--- src/rtl/instr_fetch_queue.sv ---
// Instruction fetch queue: buffers completed memory reads in a DEPTH-entry FIFO,
// optionally byte-swapping on entry, and presents the head word to decode.
module instr_fetch_queue #(
  parameter int unsigned DATA_W    = 32,
  parameter int unsigned DEPTH     = 4,
  parameter bit          BYTE_SWAP = 1'b1
) (
  input  logic                       clk,
  input  logic                       reset,
  input  logic [DATA_W-1:0]          mem_in,
  input  logic                       mem_valid,
  output logic                       mem_ready,
  input  logic                       flush,
  output logic [DATA_W-1:0]          instruction,
  output logic                       valid_r,
  input  logic                       take,
  output logic [$clog2(DEPTH+1)-1:0] count,
  output logic                       err_overflow
);

  localparam int unsigned PtrW     = $clog2(DEPTH);
  localparam int unsigned CntW     = $clog2(DEPTH + 1);
  localparam int unsigned NumBytes = DATA_W / 8;

  logic [DATA_W-1:0] storage_q [DEPTH];
  logic [PtrW-1:0]   wr_ptr_q, wr_ptr_d;
  logic [PtrW-1:0]   rd_ptr_q, rd_ptr_d;
  logic [CntW-1:0]   count_q, count_d;
  logic              err_q, err_d;
  logic              push, pop;
  logic [DATA_W-1:0] push_data;

  always_comb begin
    push_data = mem_in;
    if (BYTE_SWAP) begin
      for (int i = 0; i < int'(NumBytes); i++) begin
        push_data[8*i +: 8] = mem_in[8*(int'(NumBytes)-1-i) +: 8];
      end
    end
  end

  // Ready depends only on registered occupancy; a pop never frees a slot early.
  assign mem_ready    = (count_q != CntW'(DEPTH));
  assign valid_r      = (count_q != '0);
  assign push         = mem_valid & mem_ready & ~flush;
  assign pop          = take & valid_r & ~flush;
  assign count        = count_q;
  assign err_overflow = err_q;
  assign instruction  = valid_r ? storage_q[rd_ptr_q] : '0;

  always_comb begin
    wr_ptr_d = wr_ptr_q;
    rd_ptr_d = rd_ptr_q;
    count_d  = count_q;
    err_d    = err_q | (mem_valid & ~mem_ready & ~flush);
    if (flush) begin
      wr_ptr_d = '0;
      rd_ptr_d = '0;
      count_d  = '0;
    end else begin
      if (push) wr_ptr_d = wr_ptr_q + 1'b1;
      if (pop)  rd_ptr_d = rd_ptr_q + 1'b1;
      unique case ({push, pop})
        2'b10:   count_d = count_q + 1'b1;
        2'b01:   count_d = count_q - 1'b1;
        default: count_d = count_q;
      endcase
    end
  end

  always_ff @(posedge clk or negedge reset) begin
    if (!reset) begin
      wr_ptr_q <= '0;
      rd_ptr_q <= '0;
      count_q  <= '0;
      err_q    <= 1'b0;
    end else begin
      wr_ptr_q <= wr_ptr_d;
      rd_ptr_q <= rd_ptr_d;
      count_q  <= count_d;
      err_q    <= err_d;
    end
  end

  // Storage is not reset; occupancy gates everything that reads it.
  always_ff @(posedge clk) begin
    if (push) storage_q[wr_ptr_q] <= push_data;
  end

endmodule
--- config.mk ---
export PLATFORM = asap7
export DESIGN_NAME = instr_fetch_queue
export DESIGN_NICKNAME = d
export VERILOG_FILES = /design/src/rtl/instr_fetch_queue.sv
export SDC_FILE = /design/constraint.sdc
export NUM_CORES = 1
export LEC_CHECK = 0
export ABC_AREA = 1
export BUFFER_PORTS_ARGS = -buffer_cell BUFx2_ASAP7_75t_R
export CAP_MARGIN = 20
export CELL_PAD_IN_SITES_DETAIL_PLACEMENT = 1
export CELL_PAD_IN_SITES_GLOBAL_PLACEMENT = 1
export CORE_MARGIN = 1
export CORE_UTILIZATION = 43
export CORNER = BC
export DETAILED_ROUTE_END_ITERATION = 8
export HOLD_SLACK_MARGIN = 15.0
export PLACE_DENSITY = 0.8
export SLEW_MARGIN = 15
export SYNTH_ARGS = -nofsm -noshare
export SYNTH_HDL_FRONTEND = slang
export SYNTH_SLANG_ARGS = --single-unit
--- constraint.sdc ---
# times in ps, capacitances in fF
create_clock -name clk -period 180 [get_ports clk]
set_input_delay 0 -clock clk [delete_from_list [all_inputs] [get_ports clk]]
set_output_delay 0 -clock clk [all_outputs]
set_load 2 [all_outputs]
Word level (Yosys, flattened, before mapping):

Memories as Yosys holds them, arrays and structs flattened.
Cells that the tools add are included.

* memories kept: 1
* output and inout port bits: 38
* input bits: 37
* memory bits (writable): 128
* register bits: 8
* logic and storage cells: 34

* muxes and demuxes: 9
* add/subtract/negate cells: 4
* reduce and logical (&&, ||, !) cells: 4
* eq/ne operators: 3
* bitwise operators: 9

Memory list
* storage_q: words 4, width 32, rd ports 1, clocked after memory_dff 0, write ports 1, RTL line 25 `logic [DATA_W-1:0] storage_q [DEPTH];`

Operators by type and width (number)
* $mux W32: 1
* $mux W2: 4
* $and A1 B1 Y1: 6
* $pmux W3 S2: 1
* $reduce_bool A3 Y1: 2
* $add A2 B1 Y2 const B: 2
* $reduce_bool A2 Y1: 2
* $add A3 B1 Y3 const B: 1
* $mux W3: 1
* $ne A3 B3 Y1 const B: 1
* $sub A3 B1 Y3 const B: 1
* $eq A2 B1 Y1 const B: 1
* $eq A2 B2 Y1 const B: 1
* $mux W1: 2
* $not A1 Y1: 2
* $or A1 B1 Y1: 1

Depth between registers and ports, before layout:

Gate-level depths: netlist (run 1).

* depth in word-level cells: 6
* gate-level depth with buffers: 10

Least setup slack after synthesis (run 1):

OpenSTA, ideal clock, no wires.

* path type: reg2reg
* from: register count_q[0], in the netlist count[0]
* to: memory storage_q[3][10]
* data required time: 164.9 ps
* clock period less this slack: 197.3 ps
* cell stages (with the launch flop): 8
* setup slack: -17.3 ps
* path buffers: 2
* arrival time: 182.2 ps
* setup time: 15.1 ps
* path through: DFFASRHQNx1 -> NAND2x2 -> NOR2x1 -> OR4x1 -> BUFx3 -> BUFx3 -> NAND2x1 -> OA21x2

* word-level cells in the longest chain between the ends: 5

RTL lines
* start, declared: RTL line 28 `logic [CntW-1:0] count_q, count_d;`
* start signal, assigned: RTL line 80 `count_q <= count_d;`
* $ne A3 B3 Y1: RTL line 43 `assign mem_ready = (count_q != CntW'(DEPTH));`
* $and A1 B1 Y1 (2 in a row): RTL line 45 `assign push = mem_valid & mem_ready & ~flush;`
* $mux W1: RTL line 87 `if (push) storage_q[wr_ptr_q] <= push_data;`
* $mux W1 (implied by the code): RTL line 87
* end, declared: RTL line 25

No other way between the ends.

Final worst setup path (run 1):

* from: register rd_ptr_q[0]
* to: output port instruction[5]

* word-level cells in the longest chain between the ends: 2

RTL lines
* start, declared: RTL line 27 `logic [PtrW-1:0] rd_ptr_q, rd_ptr_d;`
* start signal, assigned: RTL line 79 `rd_ptr_q <= rd_ptr_d;`
* $mem_v2 Z4 W32
* $mux W32: RTL line 49 `assign instruction = valid_r ? storage_q[rd_ptr_q] : '0;`
* end, declared: RTL line 14 `output logic [DATA_W-1:0] instruction,`

No other way between the ends.

==> reports/results.ini, run 1 <==
[status]
status=finished, violations left
violations=negative setup slack

[die]
die_y_microns=16.4
dieArea_sq_um=268
start_util=0.442
die_w_microns=16.4
pin_count=75
core_sq_um=201
row_count=52

[clock_network]
cts.htree.levels=4
cts_buffers=17
clk_latency_ps=64
cts_tree=built
ctsLongestPathBuffers=2
clock-sinks=136
clk_pin_slew_ps=13
clockRootBuffer=BUFx4

[sta]
period_minus_slack_ps=230
finalHoldViolCount=0
final_max_slew_viol_count=0
worst_pin_slew_ps=48.5
fin_tns_setup_ps=-4976
fmax_ghz=4.34
fin_crit_sh=1.28
fin_skew_ps=6.25
slew_headroom=0.848
setup_violations=168
fin_ws_ps=-50.2
hold_ws_ps=15.8
rsz0062_at_grt=yes

[power]
ir_drop_mv=14.0
switching_share=0.322
p_seq_frac=0.389
power_frac_clock=0.240
p_leak_nw=97.9
internal_power_mw=3.97
p_per_area_nw_per_um2=43200
p_switching_mw=1.89
comb_power_share=0.372

[route]
highest_layer=M5
antenna_left=0
drc=0
wl_m2_mm=1.09
vias=8279
wl_mm=3.40
wl_per_cell_microns=3.00
wl_m3_mm=1.93
drt-initial-drc-count=113
via_per_inst=7.29
first_pass_iters=4
dr_wl_m4_microns=310

[placement]
gp_congestion=0.547
place_area_sq_um=97.9
io_buffers=74
hpwl_mm=1.28

[global_routing]
grt_pass1_vias=7732
grt_pass1_wl_mm=4.30
gr-usage-all-layers=0.130
grt-ovfl-total=0
grt_max_degree=55

[synth]
netlist_area_sq_um=88.8
ys_seq_area_frac=0.454
synth.area.top_cells=DFFHQNx1 42%, AO21x1 16%, OA21x2 11%, NAND2x1 10%, AOI21x1 4.6%
synth_common_cells=165 x AO21x1, 128 x DFFHQNx1, 102 x NAND2x1
yosys_most_used_dff=DFFHQNx1
yosysTopAreaCell=DFFHQNx1
syn_avg_cell_area_sq_um=0.135
ys_warn_count=1
synth_seq_cells=136
synth_top_area_frac=0.420
syn_inst=660
synth_most_common_cell=AO21x1
ys_types=21
async_flop_share=0.0588

[hold_path]
holdPathStages=7
hold_path.class=input pin to flop

[cells_and_area]
final_cell_area_sq_um=135
antenna_cells=0
syn_to_final_growth_pct=52.5
drive_gt1_frac=0.617
nets=1056
nFillCells=1466

[setup_path]
worst-setup-path-type=flop to output port
cp-end-kind=output port
critPathLaunchType=flop
rr_worst_depth=8
crit_required_ps=180
critPathArrivalTime_ps=230
crit_path_max_fanout=13

[run]
maxCapViolCount=0

## power groups by stage
| stage | Clock (mW) | Combinational [mW] | Sequential (mW) |
|---|---|---|---|
| floorplan | 0 | 1.37 | 2.15 |
| global placement | 0 | 1.66 | 2.17 |
| detailed placement | 0 | 1.69 | 2.19 |
| CTS | 1.38 | 1.92 | 2.18 |
| global route | 1.43 | 2.24 | 2.29 |
| finish | 1.40 | 2.18 | 2.28 |
## metrics by stage
step,setup slack [ps],std cells,power (mW),util
detailed placement,-11.0,831,3.88,0.488
finish,-50.2,1136,5.85,0.674
global placement,-5.17,831,3.84,0.488
global route,-56.5,1136,5.97,0.674
CTS,-39.9,1093,5.48,0.629
floorplan,-8.37,667,3.53,-
## state kept, by name, summed over array words and instances (netlist names)
signal        cells
rd_ptr_q          2
wr_ptr_q          2
count             3
storage_q       128
err_overflow      1
## layout make-up
| cell class | count | area, sq um | share of cell area |
|---|---|---|---|
| clock buffers | 26 | 5.57 | 0.0411 |
| tie cells | 8 | 0.350 | 0.00258 |
| flip-flops and latches | 136 | 40.4 | 0.298 |
| multi-input cells | 458 | 49.4 | 0.365 |
| inverters | 16 | 0.904 | 0.00667 |
| well taps | 104 | 3.03 | 0.0224 |
| repair buffers | 382 | 35.3 | 0.261 |
| clock inverters | 6 | 0.496 | 0.00366 |
## worst max-delay path, cell delays in order (launching register included)
cell	delay, ps
DFFASRHQNx1	54
BUFx6f	23
BUFx10	21
AO21x1	17
AO21x1	19
AOI21x1	10
BUFx2	17
## repair_timing
action                                  4_1_cts  5_1_grt
setup buffers                                22       18
gates cloned                                 26        9
endpoints found under the setup margin      152      169
hold buffers                                184       26
endpoints found under the hold margin       144       27
pin swaps                                     9       31
resized for setup                           106      124
## kinds of logic after synthesis
logic type	share of synthesized area
buf+inv	0.0634
simple gates	0.154
flops	0.454
compound gates	0.328
other cells	0.000492
## per-layer routing
layer,vias to the layer above,global-route usage
M5,0,0.0225
M2,4671,0.263
M6,0,0
M1,2944,-
M7,-,0
M3,582,0.306
M4,82,0.0326
## placed cells by master, fill, tap and decap left out
master / n
AND3x1: 2
TIEHIx1: 8
BUFx6f: 42
AND2x4: 2
DFFHQNx1: 128
NOR2x2: 24
OR4x2: 1
BUFx3: 40
BUFx10: 19
BUFx4: 3
NAND2x2: 89
INVx3: 8
OA21x2: 98
DFFASRHQNx1: 8
INVx1: 8
BUFx12f: 15
INVx5: 2
BUFx24: 3
INVx2: 3
BUFx2: 273
NAND2x1: 19
AOI21x1: 35
AND2x2: 1
OR4x1: 1
BUFx4f: 10
BUFx12: 2
AO21x1: 165
INVx4: 1
BUFx16f: 1
NOR2x1: 16
OAI21x1: 5
## path summary, 6_finish.rpt
path	start	end	slack (ps)
setup / recovery	rd_ptr_q[0]	instruction[5]	-50
setup reg to reg	count[1]	storage_q[3][3]	-36
max in group asynchronous	reset	wr_ptr_q[0]	136
hold reg to reg	storage_q[2][9]	storage_q[2][9]	45
hold / removal	mem_in[1]	storage_q[3][25]	16
min in group asynchronous	reset	count[2]	26
Note: power is estimated with default switching activity, not from simulation.
==> inputs of run 2 (changes only) <==
- CORE_ASPECT_RATIO: unset -> 1.2
- HOLD_SLACK_MARGIN: 15.0 -> 10.0
==> run 2 against run 1 <==
  * The run still ends with negative setup slack unresolved
  * Cell count shrank 1.4%
  * Setup slack gained 8.8 ps
  * Routed wire length shrank 5.5%
  * Clock-buffer cell count grew 2
  * Global-route usage grew 0.31 points
  * Fmax grew 4.0%
  * Register-to-register slack is essentially flat
  * Clock skew shrank 2.7 ps
  * Final area shrank 1.6%
  * Sequential share of layout area grew 0.50 points
  * Sequential power is essentially flat
==> reports/results.ini, run 2 (synthesis gave the netlist of run 1 again) <==
[placement]
io_buffers=74  ; unchanged
place_area_sq_um=98.9  ; was 97.9 sq um
hpwl_mm=1.29  ; was 1.28 mm
place_ws_ps=-11.9  ; was -11.0 ps
gp_congestion=0.525  ; was 0.547
place_inst=845  ; was 831

[route]
antenna_left=0  ; unchanged
dr_wl_m4_microns=269  ; was 310 microns
wl_m3_mm=1.81  ; was 1.93 mm
vias=8024  ; was 8,279
drc=0  ; unchanged
wl_per_cell_microns=2.87  ; was 3.00 microns
wl_mm=3.22  ; was 3.40 mm
highest_layer=M5  ; unchanged
wl_m2_mm=1.06  ; was 1.09 mm
via_per_inst=7.16  ; was 7.29
first_pass_iters=4  ; unchanged
drt-initial-drc-count=109  ; was 113

[sta]
slew_headroom=0.791  ; was 0.848
finalHoldViolCount=0  ; unchanged
fin_crit_sh=1.23  ; was 1.28
worst_pin_slew_ps=67.0  ; was 48.5 ps
fmax_ghz=4.52  ; was 4.34 GHz
hold_ws_ps=14.7  ; was 15.8 ps
fin_skew_ps=3.53  ; was 6.25 ps
final_max_slew_viol_count=0  ; unchanged
fin_tns_setup_ps=-4546  ; was -4976 ps
fin_ws_ps=-41.4  ; was -50.2 ps
setup_violations=168  ; unchanged
rsz0062_at_grt=yes  ; unchanged
period_minus_slack_ps=221  ; was 230 ps

[setup_path]
cp-end-kind=output port  ; unchanged
cp_slowest_cell=DFFASRHQNx1  ; unchanged
critPathArrivalTime_ps=221  ; was 230 ps
crit_path_max_fanout=13  ; unchanged
max_stage_delay_ps=51  ; was 54 ps
critPathLaunchType=flop  ; unchanged
cp_common_cell=AO21x1  ; unchanged
critical_path_buf_inv_count=3  ; unchanged
path_cells=BUFx6f, BUFx12f, AO21x1, AO21x1, AOI21x1, BUFx3  ; was BUFx6f, BUFx10, AO21x1, AO21x1, AOI21x1, BUFx2
worst-setup-path-type=flop to output port  ; unchanged
crit_required_ps=180  ; about the same
cp_top_family=buffers and inverters  ; unchanged

[die]
die_w_microns=15.1  ; was 16.4 microns
start_util=0.434  ; was 0.442
row_count=58  ; was 52
core_sq_um=205  ; was 201 sq um
pin_count=75  ; unchanged
die_y_microns=17.7  ; was 16.4 microns
dieArea_sq_um=268  ; about the same

[cells_and_area]
antenna_cells=0  ; unchanged
largest_reg_flops=128  ; unchanged
layout_common_cells=231 x BUFx2, 165 x AO21x1, 128 x DFFHQNx1, 98 x OA21x2, 78 x NAND2x2  ; was 273 x BUFx2, 165 x AO21x1, 128 x DFFHQNx1, 98 x OA21x2, 89 x NAND2x2
drive_gt1_frac=0.604  ; was 0.617
largest-register=storage_q  ; unchanged
nets=1029  ; was 1,056
syn_to_final_growth_pct=50.0  ; was 52.5%
nFillCells=1446  ; was 1,466
final_core_util=0.651  ; was 0.674
mostFrequentLayoutCell=BUFx2  ; unchanged
final_cell_area_sq_um=133  ; was 135 sq um
instances_no_fill=1120  ; was 1,136
multi_input_area_sq_um=49.4  ; about the same
regArea_sq_um=40.4  ; unchanged

[power]
p_leak_nw=94.8  ; was 97.9 nW
p_per_area_nw_per_um2=43800  ; was 43,200 nW/um^2
ir_drop_mv=9.37  ; was 14.0 mV
total_power_mw=5.84  ; was 5.85 mW

[status]
status=finished, violations left  ; unchanged
violations=negative setup slack  ; unchanged

[clock_network]
clock-sinks=136  ; unchanged
cts_buffers=17  ; unchanged
cts_tree=built  ; unchanged
cts.htree.levels=4  ; unchanged
clk_pin_slew_ps=12  ; was 13 ps
clk_latency_ps=63  ; was 64 ps
ctsLongestPathBuffers=2  ; unchanged
clockRootBuffer=BUFx4  ; unchanged

[global_routing]
grt_max_degree=34  ; was 55
gr-usage-all-layers=0.133  ; was 0.130
grt-ovfl-total=0  ; unchanged
grt_pass1_vias=7884  ; was 7,732
grt_pass1_wl_mm=4.45  ; was 4.30 mm

[hold_path]
hold_path.class=input pin to flop  ; unchanged

[run]
maxCapViolCount=0  ; unchanged

run 2: layout make-up:
class                           count  area share
Multi-Input combinational cell    459       0.371
Sequential cell                   136       0.303
Timing Repair Buffer              354       0.248
Clock buffer                       28      0.0419
Tap cell                          116      0.0254
Inverter                           16     0.00657
Tie cell                            8     0.00263
Clock inverter                      3     0.00164
run 2: what timing repair did:
item | CTS | global route
gates resized for setup | 163 | 59
endpoints found under the hold margin | 144 | 0
pin swaps | 20 | 23
hold buffers | 180 | 0
cloned | 32 | 2
setup endpoints to repair | 145 | 168
setup buffers | 23 | 11
run 2: tightest hold or removal path: cells and delay by family:
kind	cells	cell delay, ps
AOI/OAI and AO/OA	1	16
buffers and inverters	6	74
run 2: worst paths after layout:
path                                  start               end  slack [ps]  cells past startpoint
max reg2reg                        count[0]  storage_q[2][25]         -36                      8
max in group asynchronous             reset      err_overflow         144                      8
min reg2reg                storage_q[2][30]  storage_q[2][30]          46                      2
min in group asynchronous             reset       rd_ptr_q[0]          19                      8
min                              mem_in[21]  storage_q[1][13]          15                      7
max                             rd_ptr_q[0]    instruction[2]         -41                      6
run 2: per-layer routing:
layer | global-route usage | vias up
M4 | 0.0292 | 88
M1 | - | 2890
M5 | 0.0380 | 0
M7 | 0 | -
M2 | 0.265 | 4515
M3 | 0.309 | 531
M6 | 0 | 0
run 2: where the power goes:
group,switching [mW],internal (mW),leakage [nW]
Sequential,0.440,1.84,19.2
Clock,0.485,0.870,5.44
Combinational,0.924,1.28,70.1
==> inputs of run 3 (changes only) <==
- CORE_UTILIZATION: 43 -> 44
- CTS_BUF_LIST: unset -> BUFx4_ASAP7_75t_R BUFx8_ASAP7_75t_R
- PLACE_DENSITY: 0.8 -> 0.82
- REMOVE_ABC_BUFFERS: unset -> 1
==> run 3 against run 2 <==
  * The flow still finishes with violations (negative setup slack)
  * Sequential cell count is the same
  * Clock-buffer cell count fell by 3
  * Clock power fell by 25%
  * Critical path type unchanged
==> reports/results.ini, run 3 (synthesis gave the netlist of run 1 again) <==
[route]
wl_per_cell_microns=2.74  ; was 2.87 microns
wl_m2_mm=1.06  ; unchanged
dr_wl_m4_microns=224  ; was 269 microns
via_per_inst=7.18  ; was 7.16
drc=0  ; unchanged
first_pass_iters=4  ; unchanged
antenna_left=0  ; unchanged
vias=7966  ; was 8,024
wl_mm=3.04  ; was 3.22 mm
highest_layer=M5  ; unchanged
drt-initial-drc-count=123  ; was 109
wl_m3_mm=1.67  ; was 1.81 mm

[global_routing]
grt_pass1_wl_mm=4.30  ; was 4.45 mm
grt_pass1_vias=7701  ; was 7,884
grt-ovfl-total=0  ; unchanged
gr-usage-all-layers=0.131  ; was 0.133
grt_max_degree=60  ; was 34

[setup_path]
max_stage_delay_ps=51  ; about the same
path_cells=BUFx10, AO21x1, AO21x1, AOI21x1, BUFx3  ; was BUFx6f, BUFx12f, AO21x1, AO21x1, AOI21x1, BUFx3
critPathLaunchType=flop  ; unchanged
worst-setup-path-type=flop to output port  ; unchanged
critPathArrivalTime_ps=237  ; was 221 ps
cp-end-kind=output port  ; unchanged
r2r_start=count[1]  ; was count[0]
r2r-end=storage_q[3][16]  ; was storage_q[2][25]
crit_start=rd_ptr_q[0]  ; unchanged
rr_worst_depth=9  ; was 8
cp_top_family=compound AO/OA/AOI/OAI gates  ; was buffers and inverters
crit_path_max_fanout=59  ; was 13
cp_slowest_cell=DFFASRHQNx1  ; unchanged
crit_required_ps=180  ; about the same
cp_common_cell=AO21x1  ; unchanged
reg2reg_setup_slack_ps=-34  ; was -36 ps
critical_path_buf_inv_count=2  ; was 3

[sta]
slew_headroom=0.740  ; was 0.791
setup_violations=168  ; unchanged
final_max_slew_viol_count=0  ; unchanged
fin_skew_ps=3.59  ; was 3.53 ps
period_minus_slack_ps=237  ; was 221 ps
fin_tns_setup_ps=-4830  ; was -4546 ps
hold_ws_ps=17.9  ; was 14.7 ps
fmax_ghz=4.21  ; was 4.52 GHz
finalHoldViolCount=0  ; unchanged
rsz0062_at_grt=yes  ; unchanged
fin_crit_sh=1.32  ; was 1.23
worst_pin_slew_ps=83.2  ; was 67.0 ps
fin_ws_ps=-57.5  ; was -41.4 ps

[cells_and_area]
nets=1019  ; was 1,029
largest-register=storage_q  ; unchanged
antenna_cells=0  ; unchanged
instances_no_fill=1109  ; was 1,120
syn_to_final_growth_pct=48.0  ; was 50.0%
layout_common_cells=223 x BUFx2, 165 x AO21x1, 128 x DFFHQNx1, 98 x OA21x2, 93 x NAND2x2  ; was 231 x BUFx2, 165 x AO21x1, 128 x DFFHQNx1, 98 x OA21x2, 78 x NAND2x2
final_core_util=0.662  ; was 0.651
mostFrequentLayoutCell=BUFx2  ; unchanged
drive_gt1_frac=0.615  ; was 0.604
final_cell_area_sq_um=131  ; was 133 sq um
largest_reg_flops=128  ; unchanged

[status]
violations=negative setup slack  ; unchanged
status=finished, violations left  ; unchanged

[power]
p_leak_nw=93.7  ; was 94.8 nW
p_per_area_nw_per_um2=41700  ; was 43,800 nW/um^2
p_switching_mw=1.81  ; was 1.85 mW
ir_drop_mv=9.73  ; was 9.37 mV
comb_power_share=0.395  ; was 0.377
total_power_mw=5.48  ; was 5.84 mW
p_seq_frac=0.418  ; was 0.390
power_frac_clock=0.187  ; was 0.232
internal_power_mw=3.67  ; was 3.99 mW
switching_share=0.330  ; was 0.317

[die]
die_w_microns=15.0  ; was 15.1 microns
core_sq_um=199  ; was 205 sq um
pin_count=75  ; unchanged
start_util=0.447  ; was 0.434
row_count=57  ; was 58
dieArea_sq_um=263  ; was 268 sq um
die_y_microns=17.6  ; was 17.7 microns

[hold_path]
hold_path.class=input pin to flop  ; unchanged
holdPathStages=7  ; unchanged
worstHoldStart=mem_in[19]  ; was mem_in[21]
min_to=storage_q[1][11]  ; was storage_q[1][13]

[placement]
place_ws_ps=-15.7  ; was -11.9 ps
gp_congestion=0.525  ; about the same
hpwl_mm=1.26  ; was 1.29 mm
place_inst=844  ; was 845
place_area_sq_um=97.5  ; was 98.9 sq um
io_buffers=74  ; unchanged

[clock_network]
clk_latency_ps=58  ; was 63 ps
cts_buffers=17  ; unchanged
clockRootBuffer=BUFx4  ; unchanged
clk_pin_slew_ps=13  ; was 12 ps
cts.htree.levels=4  ; unchanged
clock-sinks=136  ; unchanged
cts_tree=built  ; unchanged
ctsLongestPathBuffers=2  ; unchanged

[run]
maxCapViolCount=0  ; unchanged

==> run 3: power by group through the flow <==
stage               Combinational, mW  Clock (mW)  Sequential (mW)
global route                     2.24        1.05             2.31
finish                           2.17        1.02             2.29
CTS                              1.99        1.00             2.19
global placement                 1.63           0             2.15
detailed placement               1.66           0             2.16
floorplan                        1.32           0             2.16
==> run 3: tightest hold or removal path, cell delays in order <==
cell	delay (ps)
BUFx2	10
BUFx2	12
BUFx2	12
BUFx2	12
BUFx2	12
BUFx2	15
AO21x1	15
==> run 3: cell type report <==
class	count	area, sq um
clock inverters	7	0.539
tie cells	8	0.350
repair buffers	345	32.1
inverters	16	0.846
well taps	114	3.32
multi-input cells	458	50.1
fillers	1397	67.1
clock buffers	25	3.86
flip-flops and latches	136	40.4
==> run 3: routing by layer <==
layer,vias to the layer above,GRT usage
M7,-,0
M6,0,0
M5,0,0.0322
M4,73,0.0275
M3,501,0.299
M2,4522,0.273
M1,2870,-
==> run 3: repair_timing <==
item,in CTS,in global routing
endpoints found under the setup margin,164,169
setup buffers,27,12
gates resized for setup,182,89
hold endpoints to repair,144,0
pin swaps,14,30
gates cloned,27,0
hold buffers,180,0
==> run 3: worst max-delay path by stage <==
stage                  endpoint  cells past startpoint
6_report         instruction[8]                      5
5_1_grt          instruction[8]                      5
4_1_cts         instruction[22]                      6
3_5_place_dp   storage_q[2][24]                      7
3_3_place_gp    storage_q[2][6]                      7
2_1_floorplan   instruction[31]                      4
